[src/rtl/irq_ctrl.sv]
// irq_ctrl: machine-mode interrupt controller (mstatus/mie/mip CSRs, MEI>MSI>MTI arbitration, trap req/ack)
module irq_ctrl #(
    parameter int EXT_SYNC_STAGES = 2,
    parameter int XLEN = 32
) (
    input  logic            clk,
    input  logic            rst_n,
    input  logic            timer_irq,
    input  logic            sw_irq,
    input  logic            ext_irq,
    input  logic            csr_rd_en,
    input  logic            csr_wr_en,
    input  logic [11:0]     csr_addr,
    input  logic [XLEN-1:0] csr_wr_data,
    output logic [XLEN-1:0] csr_rd_data,
    output logic            csr_hit,
    output logic            trap_req,
    output logic [XLEN-1:0] trap_cause,
    input  logic            trap_ack,
    input  logic            mret
);
    localparam logic [11:0] addr_mstatus = 12'h300;
    localparam logic [11:0] addr_mie = 12'h304;
    localparam logic [11:0] addr_mip = 12'h344;
    localparam logic [XLEN-1:0] ie_mask = XLEN'(12'h888);

    typedef enum logic [1:0] {IDLE, REQ, TRAP} state_t;

    state_t                     state, state_nx;
    logic [EXT_SYNC_STAGES-1:0] ext_sync;
    logic                       st_mie, st_mpie, mie_nx, mpie_nx;
    logic [11:0]                ie_q, mip, pending;
    logic [3:0]                 win_code;
    logic [XLEN-1:0]            cause_nx, rd_val;
    logic                       wr_mstatus, take_ack, latched_pending, owned;

    assign mip = {ext_sync[EXT_SYNC_STAGES-1], 3'b0, timer_irq, 3'b0, sw_irq, 3'b0};
    assign pending = mip & ie_q;
    assign win_code = pending[11] ? 4'd11 : pending[3] ? 4'd3 : 4'd7;
    assign trap_req = state == REQ;
    assign take_ack = trap_req && trap_ack;
    assign wr_mstatus = csr_wr_en && csr_addr == addr_mstatus;
    assign latched_pending = trap_cause[3:0] == 4'd11 ? pending[11] :
                             trap_cause[3:0] == 4'd3  ? pending[3]  : pending[7];
    assign owned = csr_addr == addr_mstatus || csr_addr == addr_mie || csr_addr == addr_mip;
    assign rd_val = csr_addr == addr_mstatus ? XLEN'({st_mpie, 3'b0, st_mie, 3'b0}) :
                    csr_addr == addr_mie     ? XLEN'(ie_q) :
                    csr_addr == addr_mip     ? XLEN'(mip)  : '0;

    // trap FSM: arbitrate in IDLE, hold the latched cause in REQ, wait for mret in TRAP
    always_comb begin
        state_nx = state;
        cause_nx = trap_cause;
        case (state)
            IDLE: if (st_mie && |pending) begin
                state_nx = REQ;
                cause_nx = {1'b1, {(XLEN-5){1'b0}}, win_code};
            end
            REQ: state_nx = trap_ack ? TRAP : (!latched_pending || !st_mie) ? IDLE : REQ;
            TRAP: state_nx = mret ? IDLE : TRAP;
            default: state_nx = IDLE;
        endcase
    end

    // mstatus update order: trap entry, then mret, then software write
    always_comb begin
        mie_nx = take_ack ? 1'b0 : mret ? st_mpie : wr_mstatus ? csr_wr_data[3] : st_mie;
        mpie_nx = take_ack ? st_mie : mret ? 1'b1 : wr_mstatus ? csr_wr_data[7] : st_mpie;
    end

    // architectural state, trap cause and ext_irq synchroniser
    always_ff @(posedge clk) begin
        if (!rst_n) begin
            state <= IDLE;
            trap_cause <= '0;
            st_mie <= 1'b0;
            st_mpie <= 1'b0;
            ie_q <= '0;
            ext_sync <= '0;
        end else begin
            state <= state_nx;
            trap_cause <= cause_nx;
            st_mie <= mie_nx;
            st_mpie <= mpie_nx;
            ie_q <= (csr_wr_en && csr_addr == addr_mie) ? 12'(csr_wr_data & ie_mask) : ie_q;
            ext_sync <= {ext_sync[EXT_SYNC_STAGES-2:0], ext_irq};
        end
    end

    // registered CSR read port; data is zero unless a read was issued last cycle
    always_ff @(posedge clk) begin
        if (!rst_n) begin
            csr_rd_data <= '0;
            csr_hit <= 1'b0;
        end else begin
            csr_rd_data <= csr_rd_en ? rd_val : '0;
            csr_hit <= (csr_rd_en || csr_wr_en) && owned;
        end
    end
endmodule

[config.mk]
export PLATFORM = asap7
export DESIGN_NAME = irq_ctrl
export DESIGN_NICKNAME = d
export VERILOG_FILES = /design/src/rtl/irq_ctrl.sv
export SDC_FILE = /design/constraint.sdc
export NUM_CORES = 1
export LEC_CHECK = 0
export BUFFER_PORTS_ARGS = -buffer_cell BUFx2_ASAP7_75t_R
export CORE_MARGIN = 0.5
export CORE_UTILIZATION = 44
export CORNER = WC
export DETAILED_ROUTE_END_ITERATION = 10
export MAX_ROUTING_LAYER = M5
export PLACE_DENSITY = 0.88
export SYNTH_ARGS = -nofsm -noshare
export SYNTH_HDL_FRONTEND = slang
export SYNTH_SLANG_ARGS = --single-unit
[constraint.sdc]
# times in ps, capacitances in fF
create_clock -name clk -period 970 [get_ports clk]
set_clock_uncertainty 10 [all_clocks]
set_input_delay 97 -clock clk [delete_from_list [all_inputs] [get_ports clk]]
set_output_delay 97 -clock clk [all_outputs]
set_load 0.5 [all_outputs]
[asap7_excerpts/config.mk]
# From asap7/config.mk (excerpt)
# The design's config.mk overrides what is set with ?=.
export DONT_USE_CELLS          = *x1p*_ASAP7* *xp*_ASAP7*
export DONT_USE_CELLS          += SDF* ICG*
export MIN_ROUTING_LAYER       ?= M2
export MIN_CLK_ROUTING_LAYER   ?= M4
export MAX_ROUTING_LAYER       ?= M7
[asap7_excerpts/tech.lef]
# From asap7/lef/asap7_tech_1x_201209.lef (excerpt)
LAYER M1
  TYPE ROUTING ;
  DIRECTION VERTICAL ;
  PITCH 0.036 ;
  WIDTH 0.018 ;
END M1
LAYER M2
  TYPE ROUTING ;
  DIRECTION HORIZONTAL ;
  WIDTH 0.018 ;
  PITCH 0.045 0.036 ;
END M2
LAYER M3
  TYPE ROUTING ;
  DIRECTION VERTICAL ;
  PITCH 0.036 ;
  WIDTH 0.018 ;
END M3
LAYER M4
  TYPE ROUTING ;
  DIRECTION HORIZONTAL ;
  PITCH 0.048 ;
  WIDTH 0.024 ;
END M4
LAYER M5
  TYPE ROUTING ;
  DIRECTION VERTICAL ;
  PITCH 0.048 ;
  WIDTH 0.024 ;
END M5
LAYER M6
  TYPE ROUTING ;
  DIRECTION HORIZONTAL ;
  PITCH 0.064 ;
  WIDTH 0.032 ;
END M6
LAYER M7
  TYPE ROUTING ;
  DIRECTION VERTICAL ;
  PITCH 0.064 ;
  WIDTH 0.032 ;
  TYPE ROUTING ;
  DIRECTION VERTICAL ;
END M7
# From asap7/lef/asap7sc7p5t_28_R_1x_220121a.lef (excerpt)
SITE asap7sc7p5t
  CLASS CORE ;
  SIZE 0.054 BY 0.270 ;
END asap7sc7p5t
[asap7_excerpts/setRC.tcl]
# From asap7/setRC.tcl (excerpt)
# Resistance in kohm and capacitance in fF, per um of wire. Final timing uses extracted values instead.
set_layer_rc -layer M2 -resistance 4.62311E-02 -capacitance 1.84542E-01
set_layer_rc -layer M3 -resistance 3.63251E-02 -capacitance 1.53955E-01
set_layer_rc -layer M4 -resistance 2.03083E-02 -capacitance 1.89434E-01
set_layer_rc -layer M5 -resistance 1.93005E-02 -capacitance 1.71593E-01
set_layer_rc -layer M6 -resistance 1.18619E-02 -capacitance 1.76146E-01
set_layer_rc -layer M7 -resistance 1.25311E-02 -capacitance 1.47030E-01
set_wire_rc -signal -resistance 3.23151E-02 -capacitance 1.73323E-01
set_wire_rc -clock -resistance 5.13971E-02 -capacitance 1.44549E-01
[asap7_excerpts/cells.lib]
/* Excerpt of the cell library that the flow read, with its values unchanged. It holds, for a
   selection of cell families, the type with the most instances after synthesis. It also covers part
   of the worst setup path after layout. Some of that path's arcs have their delay table, in full.
   Further tables are examples, with their first few index points only. Units and nominal
   conditions, the same in each file, are given once. Other cells, attributes and tables are
   omitted. */
/* asap7/lib/NLDM/asap7sc7p5t_INVBUF_RVT_SS_nldm_220122.lib.gz */
library (asap7sc7p5t_INVBUF_RVT_SS_nldm_211120) {
  delay_model : table_lookup;
  capacitive_load_unit (1,ff);
  leakage_power_unit : "1pW";
  time_unit : "1ps";
  voltage_unit : "1V";
  nom_temperature : 100;
  nom_voltage : 0.63;
  operating_conditions (PVT_0P63V_100C) {
    process : 1;
    temperature : 100;
    voltage : 0.63;
  }
  lu_table_template (delay_template_7x7_x1) {
    variable_1 : input_net_transition;
    variable_2 : total_output_net_capacitance;
  }
  power_lut_template (power_template_7x7_x1) {
    variable_1 : input_transition_time;
    variable_2 : total_output_net_capacitance;
  }
  cell (BUFx2_ASAP7_75t_R) {
    area : 0.0729;
    leakage_power () {
      value : 1885.9;
    }
    pin (Y) {
      direction : output;
      function : "A";
      max_capacitance : 92.16;
      internal_power () {
        related_pin : "A";
        rise_power (power_template_7x7_x1) {
          index_1 ("5, 10, 20");
          index_2 ("1.44, 2.88");
          values ( \
            "0.136934, 0.143171", \
            "0.135041, 0.141069", \
            "0.130876, 0.135984" \
          );
        }
      }
    }
    pin (A) {
      direction : input;
      capacitance : 0.5065;
      rise_capacitance : 0.5065;
      fall_capacitance : 0.506375;
    }
  }
  cell (INVx1_ASAP7_75t_R) {
    area : 0.04374;
    leakage_power () {
      value : 707.158;
    }
    pin (Y) {
      direction : output;
      function : "!A";
      max_capacitance : 46.08;
      timing () {
        related_pin : "A";
        timing_sense : negative_unate;
        timing_type : combinational;
        cell_fall (delay_template_7x7_x1) {
          index_1 ("5, 10, 20, 40, 80, 160, 320");
          index_2 ("0.72, 1.44, 2.88, 5.76, 11.52, 23.04, 46.08");
          values ( \
            "8.10077, 11.6397, 18.61, 32.5206, 60.4052, 116.053, 227.272", \
            "10.0385, 13.475, 20.5114, 34.4091, 62.2385, 117.783, 229.035", \
            "13.3213, 17.2632, 24.2587, 38.2193, 66.037, 121.527, 232.688", \
            "17.9629, 23.5335, 31.9242, 45.8725, 73.6283, 129.002, 240.03", \
            "24.2246, 32.2549, 44.0278, 61.344, 89.3587, 144.255, 254.776", \
            "32.7812, 43.8698, 60.0924, 84.6722, 119.795, 176.055, 286.655", \
            "43.8774, 59.4999, 82.2933, 116.631, 166.354, 236.966, 349.355" \
          );
        }
      }
    }
    pin (A) {
      direction : input;
      capacitance : 0.578766;
      rise_capacitance : 0.578766;
      fall_capacitance : 0.578112;
    }
  }
}
/* asap7/lib/NLDM/asap7sc7p5t_OA_RVT_SS_nldm_211120.lib.gz */
library (asap7sc7p5t_OA_RVT_SS_nldm_211120) {
  cell (OA211x2_ASAP7_75t_R) {
    area : 0.11664;
    leakage_power () {
      value : 2244.72;
    }
    pin (Y) {
      direction : output;
      function : "(A1 * B * C) + (A2 * B * C)";
      max_capacitance : 92.16;
    }
    pin (A1) {
      direction : input;
      capacitance : 0.452518;
      rise_capacitance : 0.450054;
      fall_capacitance : 0.452518;
    }
    pin (A2) {
      direction : input;
      capacitance : 0.481403;
      rise_capacitance : 0.481403;
      fall_capacitance : 0.480953;
    }
    pin (B) {
      direction : input;
      capacitance : 0.364942;
      rise_capacitance : 0.364942;
      fall_capacitance : 0.359935;
    }
    pin (C) {
      direction : input;
      capacitance : 0.375156;
      rise_capacitance : 0.375156;
      fall_capacitance : 0.368269;
    }
  }
}
/* asap7/lib/NLDM/asap7sc7p5t_SEQ_RVT_SS_nldm_220123.lib */
library (asap7sc7p5t_SEQ_RVT_SS_nldm_220123) {
  cell (DFFHQNx1_ASAP7_75t_R) {
    area : 0.2916;
    leakage_power () {
      value : 3148.24;
    }
    pin (QN) {
      direction : output;
      function : "IQN";
      max_capacitance : 46.08;
    }
    pin (CLK) {
      direction : input;
      capacitance : 0.446638;
      rise_capacitance : 0.446567;
      fall_capacitance : 0.446638;
    }
    pin (D) {
      direction : input;
      capacitance : 0.524726;
      rise_capacitance : 0.524726;
      fall_capacitance : 0.518657;
    }
    ff (IQN,IQNN) {
      clocked_on : "CLK";
      next_state : "!D";
    }
  }
}
/* asap7/lib/NLDM/asap7sc7p5t_SIMPLE_RVT_SS_nldm_211120.lib.gz */
library (asap7sc7p5t_SIMPLE_RVT_SS_nldm_211120) {
  lu_table_template (delay_template_7x7_x1) {
    variable_1 : input_net_transition;
    variable_2 : total_output_net_capacitance;
  }
  cell (AND2x2_ASAP7_75t_R) {
    area : 0.08748;
    pin (Y) {
      direction : output;
      function : "(A * B)";
      max_capacitance : 92.16;
      timing () {
        related_pin : "B";
        timing_sense : positive_unate;
        timing_type : combinational;
        cell_fall (delay_template_7x7_x1) {
          index_1 ("5, 10, 20, 40, 80, 160, 320");
          index_2 ("1.44, 2.88, 5.76, 11.52, 23.04, 46.08, 92.16");
          values ( \
            "28.4799, 33.1928, 41.1152, 55.6228, 83.7529, 139.663, 251.243", \
            "30.1334, 34.8366, 42.7967, 57.3146, 85.4659, 141.352, 252.937", \
            "33.7086, 38.4094, 46.3877, 60.9097, 89.1309, 145.002, 256.54", \
            "40.9098, 45.5245, 53.4123, 67.8477, 96.0312, 151.862, 263.44", \
            "52.0512, 57.0897, 65.2995, 79.9126, 107.983, 163.351, 274.894", \
            "67.3305, 72.7524, 81.4372, 96.4364, 124.595, 180.207, 290.629", \
            "87.5312, 93.6967, 103.125, 118.586, 147.11, 203.057, 314.595" \
          );
        }
      }
    }
    pin (A) {
      direction : input;
      capacitance : 0.447496;
      rise_capacitance : 0.447496;
      fall_capacitance : 0.437154;
    }
    pin (B) {
      direction : input;
      capacitance : 0.490388;
      rise_capacitance : 0.489888;
      fall_capacitance : 0.490388;
    }
  }
  cell (NAND2x1_ASAP7_75t_R) {
    area : 0.08748;
    leakage_power () {
      value : 1019.9;
    }
    pin (Y) {
      direction : output;
      function : "(!A) + (!B)";
      max_capacitance : 46.08;
    }
    pin (A) {
      direction : input;
      capacitance : 0.924899;
      rise_capacitance : 0.924899;
      fall_capacitance : 0.89242;
    }
    pin (B) {
      direction : input;
      capacitance : 0.924444;
      rise_capacitance : 0.924352;
      fall_capacitance : 0.924444;
    }
  }
}
# [Use of the excerpt's cells after synthesis]
[synth_cell_usage] lib_cell="BUFx2" count=64 total_area_um2=4.666
[synth_cell_usage] lib_cell="INVx1" count=22 total_area_um2=0.962
[synth_cell_usage] lib_cell="DFFHQNx1" count=16 total_area_um2=4.666
[synth_cell_usage] lib_cell="OA211x2" count=9 total_area_um2=1.050
[synth_cell_usage] lib_cell="NAND2x1" count=9 total_area_um2=0.787
[synth_cell_usage] lib_cell="AND2x2" count=4 total_area_um2=0.350
[synth_cell_usage] lib_cell="types not in the excerpt (20)" count=50 total_area_um2=5.336
[synth_cell_usage] lib_cell="total" count=174 total_area_um2=17.817

# [Cell delays on the worst setup path of the routed design]
# With extracted wires. A load is pins plus wire; the timer also models wire resistance, so a delay can differ from the table's value at that load.
[layout_path_start] path_type="flip-flop to output port" launch_clk_at_ps=64.9
[layout_arcs] lib_cell="DFFHQNx1" arc="CLK->QN" edges="rise->rise" input_wire_delay_ps=0.0 input_slew_ps=43.8 load_fF=3.49 cell_delay_ps=106.6 out_arrival_ps=171.5
[layout_arcs] lib_cell="INVx1" arc="A->Y" edges="rise->fall" input_wire_delay_ps=0.3 input_slew_ps=68.2 load_fF=1.08 cell_delay_ps=26.0 out_arrival_ps=197.8
[layout_arcs] lib_cell="AND2x2" arc="B->Y" edges="fall->fall" input_wire_delay_ps=0.0 input_slew_ps=27.2 load_fF=0.60 cell_delay_ps=33.6 out_arrival_ps=231.4
[layout_arcs] lib_cell="BUFx2" arc="A->Y" edges="fall->fall" input_wire_delay_ps=0.0 input_slew_ps=12.7 load_fF=0.58 cell_delay_ps=27.5 out_arrival_ps=259.0
[layout_capture] arrival_time_ps=259.0 required_time_ps=863.0 slack_ps=604.0

==> results_dict.tcl <==
set metrics [dict create \
    slew_violations 0 \
    grt_pass1_vias 1175 \
    path_clk_slew_ps 44 \
    grt_start_max_net_pins 12 \
    crit_slowest_cell "DFFHQNx1" \
    ys_warn_count 1 \
    drc_errors 0 \
    fmaxAchievable_ghz 2.73 \
    antennaDiodeCount 0 \
    ctsHoldBuffers 0 \
    yosys.area.top_type "BUFx2" \
    synth-seq-cells 16 \
    htreeDepth 1 \
    status "finished clean" \
    dieArea_um2 54.2 \
    cpPeakStageDelay_ps 107 \
    setup_ws_ps 604 \
    slew_headroom_pct 75.8 \
    clockBufferDepth 2 \
    grt_pass1_wl_um 438 \
    cap_viol_max_count 0 \
    cp_data_arrival_time_ps 259 \
    nFillCells 241 \
    synthTopCellsByArea "BUFx2 (26%), DFFHQNx1 (26%), OA211x2 (5.9%)" \
    p_leak_nw 199 \
    startpoint_type "flip-flop" \
    synth_area_per_cell_um2 0.102 \
    overflow 0 \
    mostFrequentLayoutCells "TIELOx1 (56), BUFx2 (36), INVx1 (22)" \
    path_class "reg2out" \
    yosysUniqueCellTypes 26 \
    wire_per_inst_um 1.13 \
    crit_chain "INVx1 > AND2x2 > BUFx2" \
    finalSetupViolCount 0 \
    dp_hpwl_um 236 \
    io_buffers 33 \
    fin_nets 254 \
    cts-root-buf "BUFx2" \
    cts.sinks 16 \
    period_needed_ps 366 \
    hold_path_class "in2reg" \
    crit_fanout 5 \
    layout-drive-gt1-share_pct 30.0 \
    gp_congestion 0.527 \
    start_util_pct 45.4 \
    final_antenna_net_count 0 \
    period_share_pct 37.7 \
    fp.coreArea_um2 39.2 \
    area_delta_synth_final_pct 8.59 \
    rows 23 \
    cts_tree "done" \
    cts_buffers 3 \
    critPathRequiredTime_ps 863 \
    num_vias 1276 \
    pre_cts_ws_ps 562 \
    drt-pass1-iter-count 2 \
    tns_ps 0 \
    synthCells 174 \
    cts_setup_buffers 0 \
    hold_viol_final 0 \
    yosysTopAreaCellShare_pct 26.2 \
    synthesis.area_um2 17.8 \
    worst_pin_slew_ps 77.4 \
    rsz0062_at_grt "no" \
    seqCellArea_um2 4.67 \
    multi_input_area_um2 7.19 \
    ir_drop_mv 0.524 \
    fp.dieW_um 7.36 \
    drtIter0Drc 38 \
    cts-resized-gates 0 \
    endpoint_kind "output port" \
    ioPinCount 119 \
    via_per_inst 5.19 \
    wl_um 279 \
    yosysSeqAreaShare_pct 26.2 \
    final_common_cell "TIELOx1" \
    die_y_um 7.36 \
    grt_use_total_pct 8.68 \
    clock_latency_ps 66 \
    p_per_area_nw_per_um2 1510 \
]
## logic make-up (layout without fill, tap and decap cells)
logic type | after synthesis | count (layout) | share of synthesized area [%]
flip-flops | 16 | 16 | 26.2
other | 1 | 56 | 0.245
AND/OR/NAND/NOR | 43 | 43 | 23.2
AO/OA/AOI/OAI | 26 | 26 | 17.2
buffers and inverters | 88 | 59 | 33.2
## registers in the layout, summed over array words and instances, names as in the netlist
| register | flops |
|---|---|
| csr_rd_data | 3 |
| ie_q | 3 |
| trap_cause | 3 |
| ext_sync | 2 |
| state | 2 |
| csr_hit | 1 |
| st_mie | 1 |
| st_mpie | 1 |
## metal layers
layer	global-route usage, %	routed length [um]	vias to the layer above
M1	-	-	504
M2	14.0	106	605
M3	11.4	113	116
M4	2.52	30	51
M5	5.27	29	0
M6	-	0	0
M7	-	0	-
## final timing paths
| check | start | end | slack (ps) | cells after the start |
|---|---|---|---|---|
| max | state[0]$_SDFFE_PN0P_ | trap_req | 604 | 3 |
| min | ext_irq | ext_sync[0]$_SDFF_PN0_ | 44 | 2 |
| max reg2reg | state[0]$_SDFFE_PN0P_ | st_mpie$_SDFFE_PN0P_ | 654 | 4 |
| min reg2reg | ext_sync[0]$_SDFF_PN0_ | ext_sync[1]$_SDFF_PN0_ | 62 | 1 |
## synthesized netlist by cell type
library cell	count
OR3x1	2
BUFx2	64
NOR3x1	2
AO21x1	5
BUFx6f	2
OR5x1	2
OR2x2	2
AO221x1	1
AOI211x1	1
OA22x2	1
OA211x2	9
AND3x1	7
INVx1	22
AOI21x1	2
AND4x2	1
TIELOx1	1
NAND2x1	9
NOR2x1	7
AO22x1	1
OR4x1	3
AND4x1	2
AO31x2	1
AND2x2	4
DFFHQNx1	16
AND5x1	2
OA21x2	5
## report_power, final
group / total [mW] / switching [mW] / leakage [nW] / internal [mW]
Combinational: 0.00468 / 0.00262 / 153 / 0.00191
Clock: 0.00893 / 0.00499 / 4.71 / 0.00394
Sequential: 0.0157 / 0.000185 / 41.4 / 0.0154
## stage by stage
stage	total power, mW	std cells	hold slack, ps	util [%]	instance area, um2
after floorplan	0.0222	229	61.7	-	20.2
after global placement	0.0208	242	62.3	48.5	19.0
after detailed placement	0.0209	242	62.4	48.5	19.0
after CTS	0.0293	246	42.7	49.3	19.3
after global routing	0.0303	246	38.8	49.3	19.3
final	0.0293	246	44.5	49.3	19.3
## worst max-delay path: cells and delay by family (launching register included)
family	cells	cell delay, ps
buffers and inverters	2	54
AND/OR/NAND/NOR	1	34
flip-flops	1	107
## final cells by class
class,instances,share of cell area (%)
clock buffer,4,1.73
inverter,22,4.97
multi-input combinational,69,37.2
sequential,16,24.1
tap,46,6.93
tie,56,12.7
timing repair buffer,33,12.4
(Power assumes the default switching activity.)
